This run uses the IHP SG13G2 PDK with a modified .lib file. The gates' delay, capacitance and power values were changed, so the results differ from those of the original IHP SG13G2. The other PDK files (.lef, .gds, wire RC) are unchanged.

$ cat src/rtl/bcd_scan_counter.sv
// Four-digit packed-BCD up-counter with a time-multiplexed digit scanner.
// Each scan slot presents one BCD digit and its active-low anode select.
module bcd_scan_counter #(
  parameter int SCAN_DIV = 50000
) (
  input  logic        clk,
  input  logic        rst_n,
  input  logic        inc,
  input  logic        clr,
  output logic [15:0] value,
  output logic [3:0]  digit,
  output logic [3:0]  an,
  output logic        carry
);

  localparam int CW = (SCAN_DIV > 1) ? $clog2(SCAN_DIV) : 1;
  localparam logic [CW-1:0] SCAN_LAST = CW'(SCAN_DIV - 1);

  logic [15:0]   r_value;
  logic          r_carry;
  logic [CW-1:0] r_scan_cnt;
  logic [1:0]    r_idx;

  logic [15:0]   w_value_inc;
  logic          w_wrap;

  // Ripple the decimal carry from units upward; a 9 rolls to 0 and passes carry on.
  always_comb begin : bcd_inc
    logic v_c;
    // NOTE: every combinational output gets a default first so no path infers a latch.
    w_value_inc = r_value;
    v_c         = 1'b1;
    for (int i = 0; i < 4; i++) begin
      if (v_c) begin
        if (r_value[4*i +: 4] == 4'd9) begin
          w_value_inc[4*i +: 4] = 4'd0;
        end else begin
          w_value_inc[4*i +: 4] = r_value[4*i +: 4] + 4'd1;
          v_c = 1'b0;
        end
      end
    end
    w_wrap = v_c;
  end

  // NOTE: sequential state uses non-blocking assignments so every register samples pre-edge values.
  always_ff @(posedge clk) begin
    if (!rst_n) begin
      r_value <= 16'h0000;
      r_carry <= 1'b0;
    end else if (clr) begin
      r_value <= 16'h0000;
      r_carry <= 1'b0;
    end else if (inc) begin
      r_value <= w_value_inc;
      r_carry <= w_wrap;
    end else begin
      r_carry <= 1'b0;
    end
  end

  // The scanner free-runs; clr and inc never touch it.
  always_ff @(posedge clk) begin
    if (!rst_n) begin
      r_scan_cnt <= '0;
      r_idx      <= 2'd0;
    end else if (r_scan_cnt == SCAN_LAST) begin
      r_scan_cnt <= '0;
      r_idx      <= r_idx + 2'd1;
    end else begin
      r_scan_cnt <= r_scan_cnt + CW'(1);
    end
  end

  always_comb begin
    digit = r_value[3:0];
    an    = 4'b1110;
    case (r_idx)
      2'd0: begin digit = r_value[3:0];   an = 4'b1110; end
      2'd1: begin digit = r_value[7:4];   an = 4'b1101; end
      2'd2: begin digit = r_value[11:8];  an = 4'b1011; end
      2'd3: begin digit = r_value[15:12]; an = 4'b0111; end
      default: begin digit = r_value[3:0]; an = 4'b1110; end
    endcase
  end

  assign value = r_value;
  assign carry = r_carry;

endmodule

$ cat config.mk
export PLATFORM = ihp-sg13g2
export DESIGN_NAME = bcd_scan_counter
export DESIGN_NICKNAME = d
export VERILOG_FILES = /design/src/rtl/bcd_scan_counter.sv
export SDC_FILE = /design/constraint.sdc
export NUM_CORES = 1
export LEC_CHECK = 0
export BUFFER_PORTS_ARGS = -buffer_cell sg13g2_buf_2
export CAP_MARGIN = 20
export CORE_MARGIN = 20
export CORE_UTILIZATION = 53
export CTS_BUF_LIST = sg13g2_buf_8
export DETAILED_ROUTE_END_ITERATION = 10
export LIB_FILES = /design/modified/sg13g2_stdcell_typ_1p20V_25C.lib
export PLACE_DENSITY = 0.75
export SLEW_MARGIN = 15
export SYNTH_ARGS = -nofsm -noshare
export SYNTH_HDL_FRONTEND = slang
export SYNTH_SLANG_ARGS = --single-unit
export TNS_END_PERCENT = 5
$ cat constraint.sdc
create_clock -name clk -period 1.3 [get_ports clk]
set_input_delay 0.39 -clock clk [delete_from_list [all_inputs] [get_ports clk]]
set_output_delay 0.39 -clock clk [all_outputs]
set_load 0.02 [all_outputs]
$ cat ihp-sg13g2_excerpts/config.mk
# Excerpt of ihp-sg13g2/config.mk
# The design's config.mk overrides what is set with ?=.
export DONT_USE_CELLS += \
sg13g2_lgcp_1 \
sg13g2_sighold \
sg13g2_slgcp_1 \
sg13g2_dfrbp_2
export IO_PLACER_V ?= Metal2
export IO_PLACER_H ?= Metal3
export MIN_ROUTING_LAYER    ?= Metal2
export MAX_ROUTING_LAYER    ?= Metal5
$ cat ihp-sg13g2_excerpts/tech.lef
# Excerpt of ihp-sg13g2/lef/sg13g2_tech.lef
LAYER Metal2
  TYPE ROUTING ;
  DIRECTION VERTICAL ;
  PITCH 0.48 ;
  WIDTH 0.20 ;
END Metal2
LAYER Metal3
  TYPE ROUTING ;
  DIRECTION HORIZONTAL ;
  PITCH 0.42 ;
  WIDTH 0.20 ;
END Metal3
LAYER Metal4
  TYPE ROUTING ;
  DIRECTION VERTICAL ;
  PITCH 0.48 ;
  WIDTH 0.20 ;
END Metal4
LAYER Metal5
  TYPE ROUTING ;
  DIRECTION HORIZONTAL ;
  PITCH 0.42 ;
  WIDTH 0.20 ;
END Metal5
# Excerpt of ihp-sg13g2/lef/sg13g2_stdcell.lef
SITE CoreSite
  CLASS CORE ;
  SIZE 0.48 BY 3.78 ;
END CoreSite
$ cat ihp-sg13g2_excerpts/setRC.tcl
# Excerpt of ihp-sg13g2/setRC.tcl
# Resistance in kohm and capacitance in pF, per um of wire. Final timing uses extracted values instead.
set_layer_rc -layer Metal2 -resistance 2.53519E-03 -capacitance 1.69121E-04
set_layer_rc -layer Metal3 -resistance 1.54329E-03 -capacitance 1.82832E-04
set_layer_rc -layer Metal4 -resistance 6.31424E-04 -capacitance 1.66454E-04
set_layer_rc -layer Metal5 -resistance 6.84051E-04 -capacitance 8.57431E-05
set_wire_rc -signal -resistance 2.07259E-03 -capacitance 1.73072E-04
set_wire_rc -clock -resistance 2.48603E-03 -capacitance 1.44812E-04
$ cat ihp-sg13g2_excerpts/modified/cells.lib
/* Modified .lib (not the original IHP SG13G2 values) */
/* An excerpt, not the whole library; the values are the modified ones that the flow read. It holds,
   for a selection of cell families, the type with the most instances after synthesis of run 1. It
   also covers part of the worst setup path after layout of run 1. Delay tables are given for some
   arcs of that path, cut to the rows and columns near its slews and loads. Of an arc's conditions,
   only those that set its delay on the path are kept. The other tables are samples, cut to their
   first index points. Everything else is left out. */
/* /design/modified/sg13g2_stdcell_typ_1p20V_25C.lib (modified) */
library (sg13g2_stdcell_typ_1p20V_25C) {
  delay_model : table_lookup;
  capacitive_load_unit (1,pf);
  leakage_power_unit : "1pW";
  time_unit : "1ns";
  voltage_unit : "1V";
  nom_voltage : 1.2;
  power_lut_template (POWER_7x7ds1) {
    variable_1 : input_transition_time;
    variable_2 : total_output_net_capacitance;
  }
  lu_table_template (TIMING_DELAY_7x7ds1) {
    variable_1 : input_net_transition;
    variable_2 : total_output_net_capacitance;
  }
  power_lut_template (passive_POWER_7x1ds1) {
    variable_1 : input_transition_time;
  }
  cell (sg13g2_a21oi_1) {
    area : 9.072;
    cell_leakage_power : 67.5414;
    pin (Y) {
      direction : "output";
      function : "!((A1*A2)+B1)";
      max_capacitance : 0.3;
      timing () {
        related_pin : "A1";
        timing_sense : negative_unate;
        timing_type : combinational;
        cell_rise (TIMING_DELAY_7x7ds1) {
          index_1 ("0.0186, 0.0966");
          index_2 ("0.001, 0.0234, 0.039");
          values ( \
            "0.0567613, 0.216231, 0.325171", \
            "0.0879038, 0.255506, 0.364959" \
          );
        }
      }
    }
    pin (A1) {
      direction : "input";
      capacitance : 0.00274267;
      rise_capacitance : 0.00271719;
      fall_capacitance : 0.00276815;
    }
    pin (A2) {
      direction : "input";
      capacitance : 0.00277504;
      rise_capacitance : 0.0028172;
      fall_capacitance : 0.00273288;
    }
    pin (B1) {
      direction : "input";
      capacitance : 0.00261924;
      rise_capacitance : 0.00268341;
      fall_capacitance : 0.00255509;
    }
  }
  cell (sg13g2_and2_1) {
    area : 9.072;
    cell_leakage_power : 64.6767;
    pin (X) {
      direction : "output";
      function : "(A*B)";
      max_capacitance : 0.3;
      timing () {
        related_pin : "A";
        timing_sense : positive_unate;
        timing_type : combinational;
        cell_rise (TIMING_DELAY_7x7ds1) {
          index_1 ("0.0186, 0.0966, 0.174");
          index_2 ("0.001, 0.0234, 0.039");
          values ( \
            "0.0676235, 0.137784, 0.182361", \
            "0.100457, 0.17161, 0.216109", \
            "0.122003, 0.193999, 0.238729" \
          );
        }
      }
    }
    pin (A) {
      direction : "input";
      capacitance : 0.00213575;
      rise_capacitance : 0.00213727;
      fall_capacitance : 0.00213422;
    }
    pin (B) {
      direction : "input";
      capacitance : 0.00213034;
      rise_capacitance : 0.00217518;
      fall_capacitance : 0.0020855;
    }
  }
  cell (sg13g2_buf_1) {
    area : 7.2576;
    cell_leakage_power : 101.492;
    pin (X) {
      direction : "output";
      function : "A";
      max_capacitance : 0.3;
    }
    pin (A) {
      direction : "input";
      capacitance : 0.00282924;
      rise_capacitance : 0.00286591;
      fall_capacitance : 0.00279256;
    }
  }
  cell (sg13g2_buf_2) {
    area : 9.072;
    pin (X) {
      direction : "output";
      function : "A";
      max_capacitance : 0.6;
      timing () {
        related_pin : "A";
        timing_sense : positive_unate;
        timing_type : combinational;
        cell_fall (TIMING_DELAY_7x7ds1) {
          index_1 ("0.0186, 0.0966");
          index_2 ("0.001, 0.0468, 0.078");
          values ( \
            "0.0720363, 0.14463, 0.186093", \
            "0.114848, 0.188976, 0.230539" \
          );
        }
      }
    }
    pin (A) {
      direction : "input";
      capacitance : 0.00327407;
      rise_capacitance : 0.00332875;
      fall_capacitance : 0.0032194;
    }
  }
  cell (sg13g2_dfrbpq_1) {
    area : 48.9888;
    cell_leakage_power : 484.99;
    pin (Q) {
      direction : "output";
      function : "IQ";
      max_capacitance : 0.3;
    }
    pin (CLK) {
      direction : "input";
      capacitance : 0.00318513;
      rise_capacitance : 0.00341475;
      fall_capacitance : 0.00291724;
      internal_power () {
        rise_power (passive_POWER_7x1ds1) {
          index_1 ("0.0186, 0.0966");
          values ( \
            "0.0111573, 0.0107671" \
          );
        }
      }
    }
    pin (D) {
      direction : "input";
      capacitance : 0.00163256;
      rise_capacitance : 0.00162096;
      fall_capacitance : 0.00164418;
    }
    pin (RESET_B) {
      direction : "input";
      capacitance : 0.00584966;
      rise_capacitance : 0.00586108;
      fall_capacitance : 0.00584014;
    }
    ff (IQ,IQN) {
      clear : "RESET_B'";
      clocked_on : "CLK";
      next_state : "D";
    }
  }
  cell (sg13g2_dfrbpq_2) {
    area : 50.8032;
    pin (Q) {
      direction : "output";
      function : "IQ";
      max_capacitance : 0.6;
      timing () {
        related_pin : "CLK";
        timing_sense : non_unate;
        timing_type : rising_edge;
        cell_rise (TIMING_DELAY_7x7ds1) {
          index_1 ("0.0186, 0.0966");
          index_2 ("0.001, 0.0468, 0.078");
          values ( \
            "0.165804, 0.236853, 0.279976", \
            "0.202978, 0.274017, 0.317108" \
          );
        }
      }
    }
    pin (CLK) {
      direction : "input";
      capacitance : 0.00319592;
      rise_capacitance : 0.00342593;
      fall_capacitance : 0.00292757;
    }
    pin (D) {
      direction : "input";
      capacitance : 0.00163677;
      rise_capacitance : 0.00162533;
      fall_capacitance : 0.00164823;
    }
    pin (RESET_B) {
      direction : "input";
      capacitance : 0.00590033;
      rise_capacitance : 0.00591224;
      fall_capacitance : 0.0058904;
    }
    ff (IQ,IQN) {
      clear : "RESET_B'";
      clocked_on : "CLK";
      next_state : "D";
    }
  }
  cell (sg13g2_inv_1) {
    area : 5.4432;
    cell_leakage_power : 55.4428;
    pin (Y) {
      direction : "output";
      function : "!(A)";
      max_capacitance : 0.3;
      timing () {
        related_pin : "A";
        timing_sense : negative_unate;
        timing_type : combinational;
        cell_rise (TIMING_DELAY_7x7ds1) {
          index_1 ("0.0186, 0.0966");
          index_2 ("0.001, 0.0234, 0.039");
          values ( \
            "0.0304358, 0.125647, 0.189643", \
            "0.0589534, 0.188521, 0.255066" \
          );
        }
      }
    }
    pin (A) {
      direction : "input";
      capacitance : 0.00324022;
      rise_capacitance : 0.0032987;
      fall_capacitance : 0.00318175;
    }
  }
  cell (sg13g2_mux4_1) {
    area : 38.1024;
    cell_leakage_power : 241.787;
    pin (X) {
      direction : "output";
      function : "(A0*(!S0*!S1))+(A1*(S0*!S1))+(A2*(!S0*S1))+(A3*(S0*S1))";
      max_capacitance : 0.3;
      timing () {
        related_pin : "S0";
        timing_sense : negative_unate;
        timing_type : combinational;
        when : "(A2 * !A3 * S1)";
        cell_fall (TIMING_DELAY_7x7ds1) {
          index_1 ("0.0186, 0.0966, 0.174, 0.3294");
          index_2 ("0.001, 0.0234");
          values ( \
            "0.290304, 0.410911", \
            "0.349298, 0.469694", \
            "0.386931, 0.507196", \
            "0.442304, 0.562284" \
          );
        }
      }
    }
    pin (A0) {
      direction : "input";
      capacitance : 0.00356147;
      rise_capacitance : 0.00361713;
      fall_capacitance : 0.00350582;
    }
    pin (A1) {
      direction : "input";
      capacitance : 0.00353247;
      rise_capacitance : 0.0035847;
      fall_capacitance : 0.00348024;
    }
    pin (A2) {
      direction : "input";
      capacitance : 0.00355974;
      rise_capacitance : 0.00361318;
      fall_capacitance : 0.0035063;
    }
    pin (A3) {
      direction : "input";
      capacitance : 0.0036388;
      rise_capacitance : 0.00369074;
      fall_capacitance : 0.00358684;
    }
    pin (S0) {
      direction : "input";
      capacitance : 0.0105584;
      rise_capacitance : 0.0125832;
      fall_capacitance : 0.00853363;
    }
    pin (S1) {
      direction : "input";
      capacitance : 0.0064231;
      rise_capacitance : 0.00649382;
      fall_capacitance : 0.00635238;
    }
  }
  cell (sg13g2_nand2_1) {
    area : 7.2576;
    cell_leakage_power : 34.9356;
    pin (Y) {
      direction : "output";
      function : "!(A*B)";
      max_capacitance : 0.3;
      timing () {
        related_pin : "A";
        timing_sense : negative_unate;
        timing_type : combinational;
        cell_rise (TIMING_DELAY_7x7ds1) {
          index_1 ("0.0186, 0.0966, 0.174");
          index_2 ("0.001, 0.0234");
          values ( \
            "0.0270344, 0.103364", \
            "0.0520097, 0.15412", \
            "0.0644734, 0.194337" \
          );
        }
      }
    }
    pin (A) {
      direction : "input";
      capacitance : 0.00320338;
      rise_capacitance : 0.00324968;
      fall_capacitance : 0.00315708;
    }
    pin (B) {
      direction : "input";
      capacitance : 0.00330571;
      rise_capacitance : 0.00343659;
      fall_capacitance : 0.00317482;
    }
  }
  cell (sg13g2_nor2_1) {
    area : 7.2576;
    cell_leakage_power : 42.291;
    pin (Y) {
      direction : "output";
      function : "!(A+B)";
      max_capacitance : 0.3;
      timing () {
        related_pin : "A";
        timing_sense : negative_unate;
        timing_type : combinational;
        cell_rise (TIMING_DELAY_7x7ds1) {
          index_1 ("0.0186, 0.0966");
          index_2 ("0.001, 0.0234, 0.039");
          values ( \
            "0.0478206, 0.197125, 0.299473", \
            "0.0747961, 0.232606, 0.335298" \
          );
        }
      }
      internal_power () {
        related_pin : "B";
        rise_power (POWER_7x7ds1) {
          index_1 ("0.0186, 0.0966");
          index_2 ("0.001, 0.0234, 0.039");
          values ( \
            "0.00199674, 0.00237021, 0.00237245", \
            "0.00192217, 0.00214379, 0.00217554" \
          );
        }
      }
    }
    pin (A) {
      direction : "input";
      capacitance : 0.00307109;
      rise_capacitance : 0.0030423;
      fall_capacitance : 0.00309987;
    }
    pin (B) {
      direction : "input";
      capacitance : 0.00294825;
      rise_capacitance : 0.0030227;
      fall_capacitance : 0.00287379;
    }
  }
  cell (sg13g2_o21ai_1) {
    area : 9.072;
    cell_leakage_power : 86.1152;
    pin (Y) {
      direction : "output";
      function : "!((A1+A2)*B1)";
      max_capacitance : 0.3;
      timing () {
        related_pin : "A1";
        timing_sense : negative_unate;
        timing_type : combinational;
        cell_rise (TIMING_DELAY_7x7ds1) {
          index_1 ("0.0186, 0.0966, 0.174");
          index_2 ("0.001, 0.0234");
          values ( \
            "0.0955833, 0.319787", \
            "0.136348, 0.366126", \
            "0.162854, 0.405784" \
          );
        }
      }
    }
    pin (A1) {
      direction : "input";
      capacitance : 0.00276467;
      rise_capacitance : 0.00284063;
      fall_capacitance : 0.00268871;
    }
    pin (A2) {
      direction : "input";
      capacitance : 0.00273929;
      rise_capacitance : 0.00289258;
      fall_capacitance : 0.002586;
    }
    pin (B1) {
      direction : "input";
      capacitance : 0.0026319;
      rise_capacitance : 0.00270569;
      fall_capacitance : 0.0025581;
    }
  }
  cell (sg13g2_or3_1) {
    area : 12.7008;
    cell_leakage_power : 51.2077;
    pin (X) {
      direction : "output";
      function : "(A+B+C)";
      max_capacitance : 0.3;
      timing () {
        related_pin : "A";
        timing_sense : positive_unate;
        timing_type : combinational;
        cell_rise (TIMING_DELAY_7x7ds1) {
          index_1 ("0.0186, 0.0966, 0.174");
          index_2 ("0.001, 0.0234, 0.039");
          values ( \
            "0.0916701, 0.18772, 0.249788", \
            "0.149728, 0.246337, 0.308349", \
            "0.189199, 0.28736, 0.349317" \
          );
        }
      }
    }
    pin (A) {
      direction : "input";
      capacitance : 0.00282771;
      rise_capacitance : 0.00283924;
      fall_capacitance : 0.00281619;
    }
    pin (B) {
      direction : "input";
      capacitance : 0.00275512;
      rise_capacitance : 0.00279517;
      fall_capacitance : 0.00271506;
    }
    pin (C) {
      direction : "input";
      capacitance : 0.00261936;
      rise_capacitance : 0.00272434;
      fall_capacitance : 0.00251439;
    }
  }
  cell (sg13g2_tiehi) {
    area : 7.2576;
    cell_leakage_power : 24.9684;
    pin (L_HI) {
      direction : "output";
      function : "1";
    }
  }
  cell (sg13g2_xnor2_1) {
    area : 14.5152;
    cell_leakage_power : 163.604;
    pin (Y) {
      direction : "output";
      function : "!(A^B)";
      max_capacitance : 0.3;
      timing () {
        related_pin : "A";
        timing_sense : non_unate;
        timing_type : combinational;
        cell_rise (TIMING_DELAY_7x7ds1) {
          index_1 ("0.0186, 0.0966, 0.174");
          index_2 ("0.001, 0.0234");
          values ( \
            "0.0734347, 0.25166", \
            "0.110616, 0.295087", \
            "0.133714, 0.332595" \
          );
        }
      }
      internal_power () {
        related_pin : "B";
        rise_power (POWER_7x7ds1) {
          index_1 ("0.0186, 0.0966, 0.174");
          index_2 ("0.001, 0.0234");
          values ( \
            "0.00882967, 0.00879298", \
            "0.00845539, 0.00863038", \
            "0.00846159, 0.00864586" \
          );
        }
      }
    }
    pin (A) {
      direction : "input";
      capacitance : 0.0059591;
      rise_capacitance : 0.00599428;
      fall_capacitance : 0.00592392;
    }
    pin (B) {
      direction : "input";
      capacitance : 0.00539361;
      rise_capacitance : 0.00541619;
      fall_capacitance : 0.00537103;
    }
  }
}
The following results are with the modified .lib, not the original.
==> The excerpt's cells in the synthesized netlist of run 1 <==
{ "synth_cells_by_type": {"columns": ["lib_cell", "n", "total_area_um2"], "rows": [
  ["dfrbpq_1", 35, 1714.6],
  ["nor2_1", 33, 239.5],
  ["nand2_1", 15, 108.9],
  ["xnor2_1", 14, 203.2],
  ["inv_1", 11, 59.9],
  ["a21oi_1", 8, 72.6],
  ["mux4_1", 4, 152.4],
  ["and2_1", 4, 36.3],
  ["o21ai_1", 4, 36.3],
  ["or3_1", 3, 38.1],
  ["buf_1", 3, 21.8],
  ["buf_2", 1, 9.1],
  ["tiehi", 1, 7.3],
  ["types not in the excerpt (17)", 58, 682.1],
  ["all cells", 194, 3381.9]
]} }

==> Cell delays on the worst setup path of the routed design of run 1 <==
Extracted parasitics: loads include the wires, and delays are computed at the effective capacitance, not at the whole load.
{ "layout_launch": {"path_type": "reg-to-output", "launch_clock_arrival_ns": 0.2150} }
{ "layout_path_arcs": {"columns": ["lib_cell", "pins", "edges", "input_wire_delay_ns", "input_slew_ns", "fanout", "output_load_pF", "arc_delay_ns"], "rows": [
  ["dfrbpq_2", "CLK->Q", "rise->rise", 0.0000, 0.0325, 5, 0.0613, 0.2624],
  ["mux4_1", "S0->X", "rise->fall", 0.0012, 0.1298, 1, 0.0062, 0.3936],
  ["buf_2", "A->X", "fall->fall", 0.0001, 0.0708, 1, 0.0232, 0.1361]
]} }
{ "layout_capture": {"arrival_time_ns": 1.0090, "required_time_ns": 0.9100, "slack_ns": -0.0990} }

The following results are with the modified .lib, not the original.
==> impl_metrics.py, run 1 <==
metrics = {
    "logic_synthesis": {
        "synth.distinct_cells": 30,
        "yosys_warnings": 1,
        "ys_seq_elements": 35,
        "syn_inst": 194,
        "seq_area_frac_synth_pct": 50.7,
        "synth_area_sq_um": 3380,
        "syn-mean-instance-area_sq_um": 17.4,
    },
    "place": {
        "place_congestion": 0.491,
        "hpwl_um": 4700,
        "dp_slack_ns": -0.141,
        "port_buffers": 28,
        "dp_cells": 294,
        "dpl_cell_area_sq_um": 4180,
    },
    "timing": {
        "hold_viol_final": 0,
        "fin_crit_sh_pct": 108,
        "post-route-min-period_ns": 1.40,
        "fanout_violations": 0,
        "setup_slack_ns": -0.0990,
        "drv_slew": 0,
        "finalSetupViolCount": 6,
        "relSlewSlack_pct": 91.2,
        "fmax_mhz": 715,
        "grt_setup_unrepaired": "true",
        "setup-tns-final_ns": -0.361,
        "fin_skew_ns": 0.00328,
        "tightest_slew_ns": 0.221,
    },
    "run": {
        "drv_cap": 0,
    },
    "status": {
        "status": "complete, but fails checks",
        "violations": "setup timing",
    },
    "clock_network": {
        "cts.clk_slew.worst_paths_ns": 0.03,
        "clkLatencyLatePin_ns": 0.22,
        "htree_levels": 3,
        "postCtsHoldBufs": 0,
        "post-cts-setup-buffers": 0,
        "clockRootBuffer": "buf_8",
        "cts_buffer_depth": 2,
        "cts_tree": "done",
        "numClockSinks": 35,
        "cts_buffers": 9,
    },
    "floorplan": {
        "nWellTaps": 0,
        "initial_core_util_pct": 56.1,
        "coreArea_sq_um": 6020,
        "die-area_sq_um": 14400,
        "io_pins": 29,
        "rows": 20,
        "die-width_um": 120,
        "die_h_um": 120,
    },
    "grt": {
        "antenna_found_initial": 0,
        "grt_overflow_total": 0,
        "first_global_vias": 1654,
        "grt_max_degree": 9,
        "grt_usage_pct": 6.29,
        "grt_pass1_wl_um": 9990,
    },
    "critical_path": {
        "arrival_ns": 1.01,
        "crit_fanout": 5,
        "crit_required_ns": 0.91,
        "critPathCaptureType": "output pin",
        "critical_path_class": "reg -> out",
        "reg2reg_slack_ns": -0.01,
        "cp_cell_sequence": "mux4_1, buf_2",
        "max_stage_delay_ns": 0.39,
        "startpoint_type": "flop",
        "critical-path-slowest-cell": "mux4_1",
    },
    "detailed_routing": {
        "wl_per_cell_um": 19.7,
        "routed_wl_um": 6060,
        "initialDrtViolationCount": 52,
        "post-route-drc-count": 0,
        "metal2_length_um": 3340,
        "vias": 1555,
        "metal3WireLength_um": 2630,
        "dr.pass1.iters": 4,
        "antenna_left": 0,
        "metal4WireLength_um": 80,
        "routed_via_density": 5.05,
    },
    "power": {
        "max-vdd-ir-drop_mv": 4.47,
        "power_leakage_nw": 71.0,
        "p_per_area_nw_per_um2": 607,
    },
    "layout": {
        "fin_nets": 309,
        "drive_above_1_share_pct": 24.4,
        "fin_util_pct": 74.8,
        "seqCellArea_sq_um": 1720,
        "instances_no_fill": 308,
        "fin_area_sq_um": 4510,
        "multi_input_area_sq_um": 1590,
        "fillerInstances": 291,
        "diodes": 0,
        "syn2layout_area_growth_pct": 33.3,
    },
    "worst_hold_path": {
        "holdCritPathClass": "in -> reg",
    },
}
==> cells by family after synthesis <==
logic type / synth area share (%)
AOI/OAI and AO/OA: 4.56
xor gates and xnor gates: 10.3
buffers and inverters: 3.81
DFF: 50.7
muxes: 5.58
other: 0.215
and+or+nand+nor: 24.8
==> final timing paths <==
kind | from | to | cells after the start
max | r_idx[0] | digit[3] | 2
min | rst_n | r_scan_cnt[3] | 2
max reg2reg | r_scan_cnt[0] | r_idx[1] | 7
min reg2reg | r_scan_cnt[15] | r_scan_cnt[15] | 2
==> cells in the mapped netlist (all sizes together) <==
master  number  area (sq um)
dfrbpq      35          1710
nor2        33           240
nand2       17           131
xnor2       14           203
inv         11          59.9
xor2        10           145
nand3        9          81.6
a21oi        8          72.6
nand2b       8          72.6
buf          6          68.9
nor3         6          61.7
and2         4          36.3
mux4         4           152
nand4        4          43.5
nor2b        4          36.3
nor4         4          65.3
o21ai        4          36.3
a22oi        3          32.5
or3          3          38.1
mux2         2          36.3
nand3b       2          25.4
a21o         1          12.7
or2          1          9.07
tiehi        1          7.26
==> where the power goes <==
part	switching, W	internal (W)
clock	0.000342	0.000829
combinational	0.0000432	0.0000358
sequential	0.00000323	0.00148
==> cells in the final DEF, fill, tap and decap left out, drive strengths merged, types with 2 or more instances in the layout <==
cell    instances
a21oi           8
nand2b          8
nand2          17
dfrbpq         35
nor2           33
inv            16
mux4            4
nor4            4
nand3           9
nor3            6
mux2            2
xor2           10
o21ai           4
buf            81
xnor2          14
nand4           4
tiehi          35
and2            4
nor2b           4
a22oi           3
or3             3
nand3b          2
==> registers in the layout, indices dropped and copies added (netlist names) <==
name and count:
carry 1, r_scan_cnt 16, r_idx 2, value 16
==> per-layer routing <==
layer / global-route usage (%) / share of wire (%)
Metal3: 9.83 / 43
Metal2: 16.1 / 55
Metal4: 0 / 1.3
Metal5: 0 / 0
==> through the flow <==
| stage | hold WS (ns) | power, W |
|---|---|---|
| final | 0.389 | 0.00274 |
| after detailed placement | 0.379 | 0.00157 |
| after global routing | 0.379 | 0.00281 |
| after global placement | 0.369 | 0.00157 |
| after floorplan | 0.291 | 0.00154 |
| after CTS | 0.382 | 0.00275 |
==> timing repair <==
item / in CTS / in global routing
cloned: 0 / 0
setup endpoints to repair: 24 / 35
gates resized for setup: 9 / 17
pin swaps: 3 / 7
==> final cells by class <==
| class | instances | area share, % |
|---|---|---|
| flip-flops and latches | 35 | 38.2 |
| multi-input cells | 141 | 35.3 |
| repair buffers | 72 | 14.3 |
| tie cells | 35 | 5.64 |
| clock buffers | 9 | 4.71 |
| inverters | 11 | 1.33 |
| clock inverters | 5 | 0.604 |
==> worst max-delay path: cells and delay by family, from the launching register on <==
kind                   cells  cell delay (ns)
buffers and inverters      1             0.14
DFF                        1             0.26
muxes                      1             0.39
No activity file was read; power rests on OpenSTA's default activity.
==> run 2: changes to the inputs <==
MAX_ROUTING_LAYER = Metal4   (was unset)
The following results are with the modified .lib, not the original.
==> impl_metrics.py, run 2 (same netlist as run 1, synthesis figures left out) <==
metrics = {
    "status": {
        "status": "complete, but fails checks",
        "violations": "setup timing",
    },
    "critical_path": {
        "critical-path-slowest-cell": "mux4_1",
        "critical_path_class": "reg -> out",
        "cp_cell_sequence": "mux4_1, buf_2",
        "cp-startpoint": "r_idx[0]",
        "crit_fanout": 5,
        "arrival_ns": 1.01,
        "reg2reg_from": "r_scan_cnt[0]",
        "critPathCapture": "digit[3]",
        "crit_required_ns": 0.91,
        "ff2ff_path_depth": 7,
        "startpoint_type": "flop",
        "reg2reg_slack_ns": 0.01,
        "max_stage_delay_ns": 0.39,
        "rr_endpoint": "r_idx[1]",
        "critPathCaptureType": "output pin",
    },
    "detailed_routing": {
        "wl_per_cell_um": 19.6,
        "initialDrtViolationCount": 53,
        "antenna_left": 0,
        "dr.pass1.iters": 4,
        "routed_wl_um": 6030,
        "routed_via_density": 5.06,
        "vias": 1558,
        "post-route-drc-count": 0,
    },
    "power": {
        "p_sw_share_pct": 14.2,
        "power_frac_clock_pct": 42.8,
        "power_switching_w": 0.000388,
        "internal_power_w": 0.00235,
        "power_leakage_nw": 71.0,
        "p_per_area_nw_per_um2": 607,
        "max-vdd-ir-drop_mv": 4.47,
        "p_comb_share_pct": 2.9,
        "seq_power_share_pct": 54.3,
    },
    "layout": {
        "final_common_cell": "buf_2",
        "fin_util_pct": 74.8,
        "fin_nets": 309,
        "drive_above_1_share_pct": 24.4,
        "diodes": 0,
        "final_cell_mix": "buf_2, tiehi, dfrbpq_1",
        "syn2layout_area_growth_pct": 33.3,
    },
    "clock_network": {
        "numClockSinks": 35,
        "clockRootBuffer": "buf_8",
        "cts_buffers": 9,
        "postCtsHoldBufs": 0,
        "post-cts-setup-buffers": 0,
        "cts_buffer_depth": 2,
        "clkLatencyLatePin_ns": 0.22,
        "cts.clk_slew.worst_paths_ns": 0.03,
        "cts_tree": "done",
        "htree_levels": 3,
    },
    "grt": {
        "grt_max_degree": 9,
        "first_global_vias": 1666,
        "grt.metal2_usage_pct": 16.0,
        "grt_usage_pct": 8.71,
        "grt_use_metal3_pct": 9.78,
        "globalRoute.busiestLayer": "Metal2",
        "antenna_found_initial": 0,
        "grt_overflow_total": 0,
        "grt_pass1_wl_um": 10000,
        "use_metal4_pct": 0,
    },
    "floorplan": {
        "die-width_um": 120,
        "io_pins": 29,
        "nWellTaps": 0,
        "die_h_um": 120,
        "initial_core_util_pct": 56.1,
        "die-area_sq_um": 14400,
        "rows": 20,
        "coreArea_sq_um": 6020,
    },
    "timing": {
        "hold-worst-slack_ns": 0.384,
        "setup_slack_ns": -0.100,
        "fmax_mhz": 714,
        "setup-tns-final_ns": -0.362,
        "hold_viol_final": 0,
        "grt_setup_unrepaired": "true",
        "post-route-min-period_ns": 1.40,
        "tightest_slew_ns": 0.209,
        "relSlewSlack_pct": 91.7,
        "fin_skew_ns": 0.00209,
        "finalSetupViolCount": 5,
        "drv_slew": 0,
        "fin_crit_sh_pct": 108,
        "fanout_violations": 0,
    },
    "worst_hold_path": {
        "holdCritPathClass": "in -> reg",
        "min-delay-start": "rst_n",
    },
    "place": {
        "hpwl_um": 4700,
        "dp_slack_ns": -0.141,
        "port_buffers": 28,
        "place_congestion": 0.605,
    },
    "run": {
        "drv_cap": 0,
    },
}
==> run 2: routing by layer <==
| layer | part of all wire [%] | wire length (um) |
|---|---|---|
| Metal2 | 56 | 3360 |
| Metal4 | 1.4 | 86 |
| Metal5 | 0 | 0 |
| Metal3 | 43 | 2590 |
==> run 2: cell type report <==
type                       count  area [sq um]
clock buffer                   9           212
clock inverter                 5          27.2
fill                         291          1520
inverter                      11          59.9
multi-input combinational    141          1590
sequential                    35          1720
tie                           35           254
timing repair buffer          72           642
==> run 2: worst min-delay path by stage <==
stage	endpoint	slack, ns	depth (start not counted)
finish	r_scan_cnt[3]	0.38	2
global route	r_scan_cnt[3]	0.38	2
CTS	r_scan_cnt[3]	0.38	2
detailed placement	r_scan_cnt[15]	0.38	2
global placement	r_scan_cnt[15]	0.37	2
floorplan	r_scan_cnt[0]	0.29	1
==> run 2: through the flow <==
step / power [W] / instance area [sq um] / instances
2_1_floorplan: 0.00154 / 3630 / 228
3_3_place_gp: 0.00157 / 4180 / 294
3_5_place_dp: 0.00157 / 4180 / 294
4_1_cts: 0.00275 / 4440 / 308
5_1_grt: 0.00281 / 4510 / 308
6_report: 0.00274 / 4510 / 308
==> run 2: repair_timing <==
| item | in CTS | in global routing |
|---|---|---|
| gates resized for setup | 9 | 17 |
| pin swaps | 3 | 6 |
| setup endpoints to repair | 24 | 35 |
==> run 2: power by group through the flow <==
stage               clock, W  sequential [W]  combinational, W
floorplan                  0         0.00150         0.0000377
global placement           0         0.00150         0.0000735
detailed placement         0         0.00150         0.0000742
CTS                  0.00119         0.00148         0.0000757
global route         0.00124         0.00148         0.0000864
finish               0.00117         0.00149         0.0000781
==> run 2: critical path, delay by kind of cell, from the launching register on <==
kind	cells	cell delay, ns
buffers and inverters	1	0.14
muxes	1	0.39
DFF	1	0.26
